### src/rtl/cdc_pulse_scheduler.sv
// Source-domain scheduler that shares one toggle pulse synchronizer among NUM_REQ requesters.
// Optional overflow flags are enabled by defining CDC_PULSE_SCHED_OVF_EN.
module cdc_pulse_scheduler #(
  parameter int unsigned NUM_REQ = 4,
  parameter int unsigned CNT_W   = 4,
  parameter int unsigned MIN_GAP = 4,
  localparam int unsigned ID_W   = $clog2(NUM_REQ)
) (
  input  logic               src_clk,
  input  logic               src_rst_n,
  input  logic               enable,
  input  logic               flush,
  input  logic [NUM_REQ-1:0] req_pulse,
  output logic               out_pulse,
  output logic [ID_W-1:0]    out_id,
  output logic               busy,
  output logic               pending_any
`ifdef CDC_PULSE_SCHED_OVF_EN
  ,
  output logic [NUM_REQ-1:0] ovf_sticky,
  output logic               ovf_any
`endif
);

  localparam int unsigned GAP_W = $clog2(MIN_GAP);
  localparam logic [CNT_W-1:0] CntMax = '1;

  typedef enum logic [0:0] {StIdle, StGap} state_e;

  state_e             r_state, w_state_d;
  logic [GAP_W-1:0]   r_gap, w_gap_d;
  logic [CNT_W-1:0]   r_cnt [NUM_REQ];
  logic [ID_W-1:0]    r_rr_ptr, r_out_id, w_winner, w_idx, w_ptr_nxt;
  logic               r_out_pulse, w_pending, w_found, w_grant;
  logic [NUM_REQ-1:0] w_dec;

  // Round-robin search starting at r_rr_ptr; first nonzero counter wins.
  always_comb begin
    w_pending = 1'b0;
    w_found   = 1'b0;
    w_winner  = '0;
    w_idx     = '0;
    for (int unsigned k = 0; k < NUM_REQ; k++) begin
      w_idx = ID_W'((32'(r_rr_ptr) + k) % NUM_REQ);
      if (r_cnt[w_idx] != '0) begin
        w_pending = 1'b1;
        if (!w_found) begin
          w_found  = 1'b1;
          w_winner = w_idx;
        end
      end
    end
    w_grant = (r_state == StIdle) && enable && !flush && w_pending;
    w_dec   = '0;
    if (w_grant) w_dec[w_winner] = 1'b1;
    w_ptr_nxt = (w_winner == ID_W'(NUM_REQ - 1)) ? '0 : w_winner + ID_W'(1);
  end

  // GAP lasts MIN_GAP-1 cycles so back-to-back grants land exactly MIN_GAP apart.
  always_comb begin
    w_state_d = r_state;
    w_gap_d   = r_gap;
    unique case (r_state)
      StIdle: begin
        if (w_grant) begin
          w_state_d = StGap;
          w_gap_d   = GAP_W'(MIN_GAP - 2);
        end
      end
      StGap: begin
        if (r_gap == '0) w_state_d = StIdle;
        else             w_gap_d   = r_gap - GAP_W'(1);
      end
      default: w_state_d = StIdle;
    endcase
  end

  always_ff @(posedge src_clk or negedge src_rst_n) begin
    if (!src_rst_n) begin
      r_state     <= StIdle;
      r_gap       <= '0;
      r_out_pulse <= 1'b0;
      r_out_id    <= '0;
      r_rr_ptr    <= '0;
    end else begin
      r_state     <= w_state_d;
      r_gap       <= w_gap_d;
      r_out_pulse <= w_grant;
      if (w_grant) begin
        r_out_id <= w_winner;
        r_rr_ptr <= w_ptr_nxt;
      end
    end
  end

  // Simultaneous inc and dec leaves a counter unchanged, even when saturated.
  always_ff @(posedge src_clk or negedge src_rst_n) begin
    if (!src_rst_n) begin
      for (int i = 0; i < NUM_REQ; i++) r_cnt[i] <= '0;
    end else begin
      for (int i = 0; i < NUM_REQ; i++) begin
        if (flush) begin
          r_cnt[i] <= '0;
        end else if (req_pulse[i] && !w_dec[i] && (r_cnt[i] != CntMax)) begin
          r_cnt[i] <= r_cnt[i] + CNT_W'(1);
        end else if (!req_pulse[i] && w_dec[i]) begin
          r_cnt[i] <= r_cnt[i] - CNT_W'(1);
        end
      end
    end
  end

`ifdef CDC_PULSE_SCHED_OVF_EN
  logic [NUM_REQ-1:0] r_ovf, w_ovf_set;

  always_comb begin
    w_ovf_set = '0;
    for (int i = 0; i < NUM_REQ; i++) begin
      w_ovf_set[i] = req_pulse[i] && !w_dec[i] && (r_cnt[i] == CntMax);
    end
  end

  always_ff @(posedge src_clk or negedge src_rst_n) begin
    if (!src_rst_n)  r_ovf <= '0;
    else if (flush)  r_ovf <= '0;
    else             r_ovf <= r_ovf | w_ovf_set;
  end

  assign ovf_sticky = r_ovf;
  assign ovf_any    = |r_ovf;
`endif

  assign out_pulse   = r_out_pulse;
  assign out_id      = r_out_id;
  assign pending_any = w_pending;
  assign busy        = w_pending || (r_state == StGap);

endmodule

### config.mk
export PLATFORM = ihp-sg13g2
export DESIGN_NAME = cdc_pulse_scheduler
export DESIGN_NICKNAME = d
export VERILOG_FILES = /design/src/rtl/cdc_pulse_scheduler.sv
export SDC_FILE = /design/constraint.sdc
export NUM_CORES = 1
export LEC_CHECK = 0
export BUFFER_PORTS_ARGS = -buffer_cell sg13g2_buf_2
export CAP_MARGIN = 20
export CORE_MARGIN = 20
export CORE_UTILIZATION = 50
export DETAILED_ROUTE_END_ITERATION = 8
export PLACE_DENSITY = 0.7
export SLEW_MARGIN = 20
export SYNTH_ARGS = -nofsm -noshare
export SYNTH_HDL_FRONTEND = slang
export SYNTH_SLANG_ARGS = --single-unit
### constraint.sdc
create_clock -name src_clk -period 1.68 [get_ports src_clk]
set_input_delay 0.252 -clock src_clk [delete_from_list [all_inputs] [get_ports src_clk]]
set_output_delay 0.252 -clock src_clk [all_outputs]
set_load 0.01 [all_outputs]
# Word-level counts from Yosys, hierarchy flattened
# Cells that the tools add are included.
[totals] elab_cells=121 register_bits=24
[op_classes] reduce_logical=36 n_bitwise=5 add_sub_neg=13 n_mux=45 n_eq_ne=7 order_cmp=6
[op_table] op="4-bit 2-to-1 mux" n=21
[op_table] op="4-bit binary-select mux with 2-bit select" n=4
[op_table] op="2-bit 2-to-1 mux" n=10
[op_table] op="4-bit by 1-bit adder with 4-bit output (second input constant)" n=4
[op_table] op="1-bit logical AND" n=16
[op_table] op="4-bit != test (second input constant)" n=4
[op_table] op="4-bit nonzero test" n=4
[op_table] op="4-bit by 1-bit subtractor with 4-bit output (second input constant)" n=4
[op_table] op="3-bit greater-or-equal comparator (second input constant)" n=4
[op_table] op="2-bit NOT with 3-bit output" n=4
[op_table] op="3-bit nonzero test" n=4
[op_table] op="1-bit logical NOT" n=9
[op_table] op="1-bit 2-to-1 mux" n=7
[op_table] op="2-bit by 1-bit adder with 2-bit output (second input constant)" n=2
[op_table] op="2-bit adder (second input constant)" n=2
[op_table] op="2-bit != test (second input constant)" n=2
[op_table] op="2-bit case mux with 2 select lines" n=1
[op_table] op="2-bit by 3-bit < comparator with 1-bit output (second input constant)" n=1
[op_table] op="1-bit demux with 2-bit select" n=1
[op_table] op="2-bit equality test (second input constant)" n=1
[op_table] op="2-bit by 1-bit greater-or-equal comparator with 1-bit output (second input constant)" n=1
[op_table] op="2-bit logical NOT" n=1
[op_table] op="1-bit case mux with 2 select lines" n=1
[op_table] op="2-bit AND reduction" n=1
[op_table] op="3 further kinds" n=3

# Depth between registers and ports, before layout
# Gate-level depths: netlist of the first run.
[logic_depth] depth_word=22 depth_mapped=10 ltp_nobuf=8

# Least setup slack after synthesis of the first run
# OpenSTA, ideal clock, no wires.
[synth_path] kind="register -> register" from="register r_cnt[12] in the netlist's numbering" to="register r_cnt[3] in the netlist's numbering" path_slack_ns=0.077 period_less_slack_ns=1.603 n_path_buf=2 required_time_ns=1.552 stages_incl_launch_ff=10 arrival_time_ns=1.475 path_cell_list="dfrbpq_1 -> buf_16 -> or4_1 -> mux2_1 -> a221oi_1 -> buf_2 -> nand4_1 -> or4_1 -> a21oi_2 -> nor4_1"
[synth_via] elab_chain_len=21 word_cells_on_any_way=41 classes_between="order compare: 2; mux: 28; reduce/logical: 11"
[synth_lines] element="start: declaration" line_no="32" text="logic [CNT_W-1:0] r_cnt [NUM_REQ];"
[synth_lines] element="start signal: indexed assignment" line_no="105" text="r_cnt[i] <= r_cnt[i] + CNT_W'(1);"
[synth_lines] element="start signal: indexed assignment" line_no="107" text="r_cnt[i] <= r_cnt[i] - CNT_W'(1);"
[synth_lines] element="4-bit binary-select mux with 2-bit select" line_no="45" text="if (r_cnt[w_idx] != '0) begin"
[synth_lines] element="4-bit 2-to-1 mux (implied by the code) (2 in series)" line_no="45"
[synth_lines] element="4-bit nonzero test" line_no="45"
[synth_lines] element="2-bit 2-to-1 mux / 1-bit 2-to-1 mux (equally long branches)" line_no="45"
[synth_lines] element="2-bit 2-to-1 mux" line_no="47" text="if (!w_found) begin"
[synth_lines] element="2-bit 2-to-1 mux" line_no="45"
[synth_lines] element="2-bit 2-to-1 mux" line_no="47"
[synth_lines] element="2-bit 2-to-1 mux" line_no="45"
[synth_lines] element="[3 not listed]"
[synth_lines] element="1-bit logical AND (implied by the code)" line_no="55" text="if (w_grant) w_dec[w_winner] = 1'b1;"
[synth_lines] element="1-bit 2-to-1 mux (implied by the code)" line_no="55"
[synth_lines] element="1-bit demux with 2-bit select" line_no="55"
[synth_lines] element="4-bit 2-to-1 mux (*)" line_no="55"
[synth_lines] element="1-bit logical NOT" line_no="104" text="end else if (req_pulse[i] && !w_dec[i] && (r_cnt[i] != CntMax)) begin"
[synth_lines] element="1-bit logical AND (2 in series)" line_no="104"
[synth_lines] element="4-bit 2-to-1 mux" line_no="104"
[synth_lines] element="4-bit 2-to-1 mux" line_no="102" text="if (flush) begin"
# Mark *: on every way between the ends. The rest lies on a longest branch, timed or not. The select of a mux whose other input is x is not followed.
# A chain may end at the register's enable or synchronous reset.

# Worst setup path in the final report of the first run
[layout_path] from="register r_cnt[13] in the netlist's numbering" to="register r_cnt[9] in the netlist's numbering"
# The elaborated chain is that of the path after synthesis.

==> summary.md, run 1 <==
| Metric | Value |
|---|---|
| Outcome | `completed` |
| Die ar. | `13800 um2` |
| Sequential-to-total area share from yosys stat | `0.3918` |
| Net Count, Synth | `210` |
| Fin util | `0.6071` |
| Post-synth top flop | `dfrbpq_1` |
| Clock latency on the worst-skew pair | `190 ps` |
| CP max FO | `6` |
| Mapped cell area | `3001 um2` |
| Maximum vdd drop | `between 6 and 7 mV` |
| Placed Area | `3103 um2` |
| HP Class | `input pin to flip-flop` |
| Vias per inst | `roughly 7` |
| Max-slew violation count | `0` |
| Final wirelength | `~5.8 mm` |
| Ys Warns | `1` |
| # H-tree levels | `2` |
| Hold-fix buffers, CTS | `0` |
| # Max-Cap Violations | `0` |
| DRT antenna net count | `0` |
| Final Cell Area | `3369 um2` |
| Antenna diode count | `0` |
| Vias | `1716` |
| Core footprint | `roughly 5600 um2` |
| Slowest-stage cell, CP | `or4_1` |
| Pwr Density | `530.3 nW/um2` |
| Static Leak | `0.1504 uW` |
| Die width | `117.5 um` |
| F_max | `619.7 MHz` |
| Max Buffers Root-to-Sink | `2` |
| Tapcell count | `0` |
| Clock Skews | `4.713 ps` |
| GR Overflow Total | `0` |
| DRC Markers | `0` |
| Largest net degree at the start of global routing | `9` |
| Initial drt markers | `85` |
| Global-route wire length before repair | `9.482 mm` |
| Top Ports | `13` |
| Clk pin slew, worst setup/hold paths | `approximately 50 ps` |
| Setup violations, final | `0` |
| Max incr delay on CP | `240 ps` |
| Metal4 WL | `325 um` |
| Clock Tree Root | `buf_4` |
| Drt wl/cell | `23.68 um` |
| Post-synth cell types | `33` |
| Max-fanout violation count | `0` |
| Input/output buffers | `12` |
| Height of the die | `117.5 um` |
| Buf/Inv on CP | `2` |
| # rows | `19` |
| Slew @ Worst Pin | `between 200 and 250 ps` |
| Worst path top cell family by delay | `simple AND/OR/NAND/NOR gates` |
| Avg Cell Area, Syn | `14.86 um2` |
| Setup TNS | `0 ps` |
| Vias in the first global route | `~1600` |
| Clk sink count | `24` |
| Total CTS buffers | `5` |
| Initial antenna violation count | `0` |
| Register bit total from synthesis | `24` |
| Layout cell share with drive strength beyond 1 | `0.1423` |
| Worst path cell trace | `or4_1 -> mux2_1 -> a221oi_1 -> buf_2 -> nand3_1 -> nand4_1 -> buf_1 -> o21ai_1 -> nor4_1` |
| CTS tree | `done` |
| Final min period | `1614 ps` |
| Worst setup SP type | `flip-flop` |
| Fin. Hold Viols | `0` |
| Critical path class | `flip-flop to flip-flop` |
| WHS | `309.4 ps` |
| Crit path arrival time | `~1700 ps` |
| Tot GR Track Use | `0.05890` |
| Required time worst endpoint | `1730 ps` |
| Worst rel slew slack | `0.9030` |
| Period utilization | `0.9605` |
| HPWL after DPL | `4.347 mm` |
| Nets | `256` |
| DR WL Metal3 | `2.422 mm` |
| Syn Inst Count | `202` |
| Crit. End Element | `flip-flop` |
| Routability congestion estimate | `around 0.5` |
| DRT Pass-1 Iters | `4` |
| Initial Util | `0.5407` |
| Synth-to-Final Area Change | `12.27%` |
| Wire length on Metal2 | `3.077 mm` |
## placed cells by master, fill, tap and decap left out, types with 3 or more instances in the layout
cell      instances
nand2_1          10
buf_2            18
nand4_1          10
a221oi_1          6
a21o_1            7
mux2_1            3
or2_1             4
a21oi_1          17
and4_1            3
nor4_1            5
dfrbpq_1         23
nor3_1            4
inv_1            14
o21ai_1          18
nor4_2            5
nand3_1          10
buf_1            37
buf_4             6
and2_1            7
nor2b_1           3
or4_1             8
nor2_1           12
xor2_1            3
## per-layer routing
metal   GRT usage  up-vias  part of all wire
Metal1          -      853                 -
Metal2     0.1555      797              0.53
Metal4   0.002397        0             0.056
Metal3    0.08686       66              0.42
Metal5          0        -                 0
## worst register-to-register path: stages (launching register included)
cell and delay, ps:
dfrbpq_1 220, or4_1 240, mux2_1 130, a221oi_1 180, buf_2 150, nand3_1 150
nand4_1 110, buf_1 90, o21ai_1 70, nor4_1 140
## kinds of logic (layout without fill, tap and decap cells)
kind of cell,Yosys count,after routing,share of synthesized area
flops,24,24,0.3918
compound gates,50,50,0.1729
xor+xnor,5,5,0.02418
buf+inv,32,76,0.09311
mux,3,3,0.01814
simple gates,88,88,0.2999
## Yosys cell counts, types with 2 or more instances
cell type | count | area share
dfrbpq_1 | 24 | 0.39
o21ai_1 | 18 | 0.054
a21oi_1 | 17 | 0.051
inv_1 | 14 | 0.025
nor2_1 | 12 | 0.029
nand2_1 | 10 | 0.024
nand3_1 | 10 | 0.030
nand4_1 | 10 | 0.036
nor4_1 | 9 | 0.033
or4_1 | 8 | 0.039
a21o_1 | 7 | 0.030
and2_1 | 7 | 0.021
buf_2 | 7 | 0.021
a221oi_1 | 6 | 0.029
buf_1 | 6 | 0.015
nor3_1 | 4 | 0.012
or2_1 | 4 | 0.012
and4_1 | 3 | 0.015
buf_4 | 3 | 0.015
mux2_1 | 3 | 0.018
nor2b_1 | 3 | 0.0091
xor2_1 | 3 | 0.015
and3_1 | 2 | 0.0085
nor3_2 | 2 | 0.011
xnor2_1 | 2 | 0.0097
## cell type report
cell class	instances	area (um2)
fillers	308	2181
multi-input cells	146	1589
flip-flops and latches	24	1178
repair buffers	56	446.3
inverters	15	83.46
clock buffers	5	72.58
## state kept, by name, summed over array words and instances, names as in the netlist
| register | cells |
|---|---|
| r_rr_ptr | 2 |
| out_pulse | 1 |
| r_state | 1 |
| out_id | 2 |
| r_cnt | 16 |
| r_gap | 2 |
## power by group
group | internal (uW) | total (uW) | switching, uW
sequential | 930 | 994 | 64.6
combinational | 252 | 562 | 310
clock | 110 | 231 | 121
total | 1290 | 1790 | 495
## stage by stage
step                      setup WS, ps  cells  total power [uW]
after CTS                        2.519    232              1733
after global placement           56.62    223              1463
after detailed placement        -33.55    223              1492
final                            66.33    246              1787
after floorplan                  77.24    202              1369
after global routing            -43.06    246              1873
## final timing paths
| check | from | end | slack, ps | depth (start not counted) |
|---|---|---|---|---|
| max | r_cnt[13] | r_cnt[9] | 70 | 9 |
| min | req_pulse[1] | r_cnt[9] | 310 | 3 |
| max reg2reg | r_cnt[13] | r_cnt[9] | 70 | 9 |
| min reg2reg | out_id[0] | out_id[0] | 310 | 1 |
| max in group asynchronous | src_rst_n | r_gap[0] | 920 | 3 |
| min in group asynchronous | src_rst_n | r_cnt[8] | 330 | 1 |
## what timing repair did
| item | in CTS | in global routing |
|---|---|---|
| hold endpoints to repair | 0 | 0 |
| pin swaps | 1 | 14 |
| resized for setup | 0 | 9 |
| setup buffers | 4 | 14 |
| endpoints found under the setup margin | 5 | 16 |
No activity file was read; power rests on OpenSTA's default activity.
==> run 2, diff against run 1 <==
--- a/config.mk
+++ b/config.mk
@@ -8,9 +8,9 @@
 export BUFFER_PORTS_ARGS = -buffer_cell sg13g2_buf_2
 export CAP_MARGIN = 20
 export CORE_MARGIN = 20
-export CORE_UTILIZATION = 50
+export CORE_UTILIZATION = 45
 export DETAILED_ROUTE_END_ITERATION = 8
-export PLACE_DENSITY = 0.7
+export PLACE_DENSITY = 0.64
 export SLEW_MARGIN = 20
 export SYNTH_ARGS = -nofsm -noshare
 export SYNTH_HDL_FRONTEND = slang
==> run 2 against run 1 <==
Effect of this change:
- core utilization decreased by 5.7 points
- total power up 1.1%
- global-route usage is 0.20 points lower
- flip-flop and latch count unchanged
- clock power about the same
- maximum frequency down 1.2%
- hold slack lost 46 ps
- register-to-register slack got worse by 20 ps
- first-iteration DRC count fell by 14%
- largest power group unchanged
- highest routed layer is now Metal5
==> summary.md, run 2 (synthesized netlist as in run 1, its figures left out) <==
| Metric | Value |
|---|---|
| Area occupied by multi-input gates | `1589 um2 (unchanged)` |
| # rows | `20 (+1)` |
| Top Ports | `13 (unchanged)` |
| Total chip power | `1807 uW (+1.1%)` |
| Global-route wire length before repair | `9.504 mm (+0.23%)` |
| Worst path cell trace | `or4_1 -> mux2_1 -> a221oi_1 -> buf_2 -> nand3_1 -> nand4_1 -> buf_1 -> o21ai_1 -> nor4_1` |
| Worst path top cell family by delay | `simple AND/OR/NAND/NOR gates` |
| Max-slew violation count | `0 (unchanged)` |
| Largest net degree at the start of global routing | `9 (unchanged)` |
| Final Cell Area | `3373 um2 (+0.11%)` |
| Pwr Density | `535.7 nW/um2 (+1.0%)` |
| Placed Area | `3104 um2 (about the same)` |
| Max reg flops | `16 (unchanged)` |
| # Max-Cap Violations | `0 (unchanged)` |
| Crit path arrival time | `1680 ps (about the same)` |
| Nets | `257 (+0.39%)` |
| Vias | `1727 (+0.64%)` |
| Final wirelength | `6.160 mm (+5.8%)` |
| Slowest-stage cell, CP | `or4_1` |
| DRT Pass-1 Iters | `4 (unchanged)` |
| HPWL after DPL | `4.401 mm (+1.2%)` |
| Sequential Area | `1181 um2 (+0.31%)` |
| Clock Skews | `4.739 ps (+0.02598 ps)` |
| Period utilization | `0.9724 (+0.01190)` |
| Required time worst endpoint | `1730 ps (about the same)` |
| Tapcell count | `0 (unchanged)` |
| Final min period | `1634 ps (+19.99 ps)` |
| Synth-to-Final Area Change | `12.39%` |
| CTS tree | `done` |
| Height of the die | `121.7 um (+3.6%)` |
| Psw | `503.1 uW (+1.6%)` |
| DRT antenna net count | `0 (unchanged)` |
| Clock Power Share | `0.128 (about the same)` |
| Combinational Power Share | `0.320 (+0.006)` |
| Antenna diode count | `0 (unchanged)` |
| GR Overflow Total | `0 (unchanged)` |
| Max-fanout violation count | `0 (unchanged)` |
| F_max | `612.1 MHz (-1.2%)` |
| Routability congestion estimate | `0.4921 (-1.8%)` |
| Vias in the first global route | `1553 (-3.2%)` |
| Internal power | `1304 uW (+0.95%)` |
| Drt wl/cell | `24.94 um (+5.3%)` |
| Critical path class | `flip-flop to flip-flop` |
| DRC Markers | `0 (unchanged)` |
| Buf/Inv on CP | `2 (unchanged)` |
| Flop pwr share | `0.552 (-0.004)` |
| Input/output buffers | `12 (unchanged)` |
| Total CTS buffers | `5 (unchanged)` |
| Max incr delay on CP | `240 ps (about the same)` |
| Die width | `121.7 um (+3.6%)` |
| # H-tree levels | `2 (unchanged)` |
| Top reg by flops | `r_cnt` |
| Static Leak | `0.1853 uW (+23%)` |
| HP Class | `input pin to async pin` |
| Worst setup SP type | `flip-flop` |
| Outcome | `completed` |
| Crit. End Element | `flip-flop` |
| Vias per inst | `6.992 (+0.23%)` |
| Commonest non-fill, non-tap cell in the layout | `buf_1` |
| Sw frac | `0.2784 (+0.001305)` |
| Fin. Hold Viols | `0 (unchanged)` |
| Worst rel slew slack | `0.8794 (-0.02362)` |
| Layout cell share with drive strength beyond 1 | `0.1457 (+0.003473)` |
| Slew @ Worst Pin | `302.3 ps (+59.23 ps)` |
| Initial antenna violation count | `0 (unchanged)` |
| Tot GR Track Use | `0.05691 (-0.001989)` |
| CP max FO | `4 (-2)` |
| Clk sink count | `24 (unchanged)` |
| Initial Util | `0.4893 (-0.05135)` |
| Setup TNS | `0 ps (unchanged)` |
| Fin util | `0.5500 (-0.05706)` |
| Maximum vdd drop | `4.465 mV (-29%)` |
| Initial drt markers | `73 (-14%)` |
| Clock Tree Root | `buf_4` |
| Clk pin slew, worst setup/hold paths | `50 ps (about the same)` |
| Core footprint | `6133 um2 (+10%)` |
| Most frequent cells in the layout | `buf_1 (39), dfrbpq_1 (21), o21ai_1 (18), buf_2 (18), a21oi_1 (17)` |
| Max Buffers Root-to-Sink | `2 (unchanged)` |
| Die ar. | `14800 um2 (+7.3%)` |
| Fillers | `358 (+16%)` |
| Clock latency on the worst-skew pair | `190 ps (about the same)` |
| Setup violations, final | `0 (unchanged)` |
[run 2: through the flow]
step	setup WS (ps)	hold slack, ps	instances
2_1_floorplan	77.24	279.0	202
3_3_place_gp	64.06	277.9	223
3_5_place_dp	-42.47	283.9	223
4_1_cts	8.705	255.2	230
5_1_grt	-82.13	254.0	247
6_report	46.34	263.1	247
[run 2: final timing paths]
| check | start | end | slack (ps) | cells after the start |
|---|---|---|---|---|
| min reg2reg | out_id[1] | out_id[1] | 300 | 2 |
| max in group asynchronous | src_rst_n | r_cnt[8] | 1100 | 2 |
| min | src_rst_n | r_cnt[14] | 260 | 1 |
| max | r_cnt[12] | r_cnt[9] | 50 | 9 |
| max reg2reg | r_cnt[12] | r_cnt[9] | 50 | 9 |
| min in group src_clk | out_id[1] | out_id[1] | 300 | 2 |
[run 2: worst register-to-register path, stage by stage, from the launching register on]
cell	delay [ps]
dfrbpq_1	200
or4_1	240
mux2_1	140
a221oi_1	200
buf_2	140
nand3_1	150
nand4_1	110
buf_1	100
o21ai_1	70
nor4_1	150
[run 2: what timing repair did]
action	in CTS	in global routing
setup buffers	2	17
hold buffers	0	0
pin swaps	1	12
gates resized for setup	1	11
setup endpoints to repair	7	15
[run 2: layout make-up]
| cell class | instances | area share |
|---|---|---|
| Sequential cell | 24 | 0.3502 |
| Inverter | 15 | 0.02474 |
| Timing Repair Buffer | 57 | 0.1323 |
| Multi-Input combinational cell | 146 | 0.4712 |
| Clock buffer | 5 | 0.02152 |
[run 2: power by group through the flow]
stage	combinational [uW]	sequential (uW)	clock (uW)
floorplan	383	986	0
global placement	474	993	0
detailed placement	492	1000	0
CTS	501	990	241
global route	635	1010	262
finish	578	997	232
[run 2: metal layers]
metal / wire (um) / GRT usage / part of all wire
Metal2: 3364 / 0.1524 / 0.55
Metal3: 2589 / 0.08369 / 0.42
Metal4: 189 / 0 / 0.031
Metal5: 17 / 0 / 0.0028
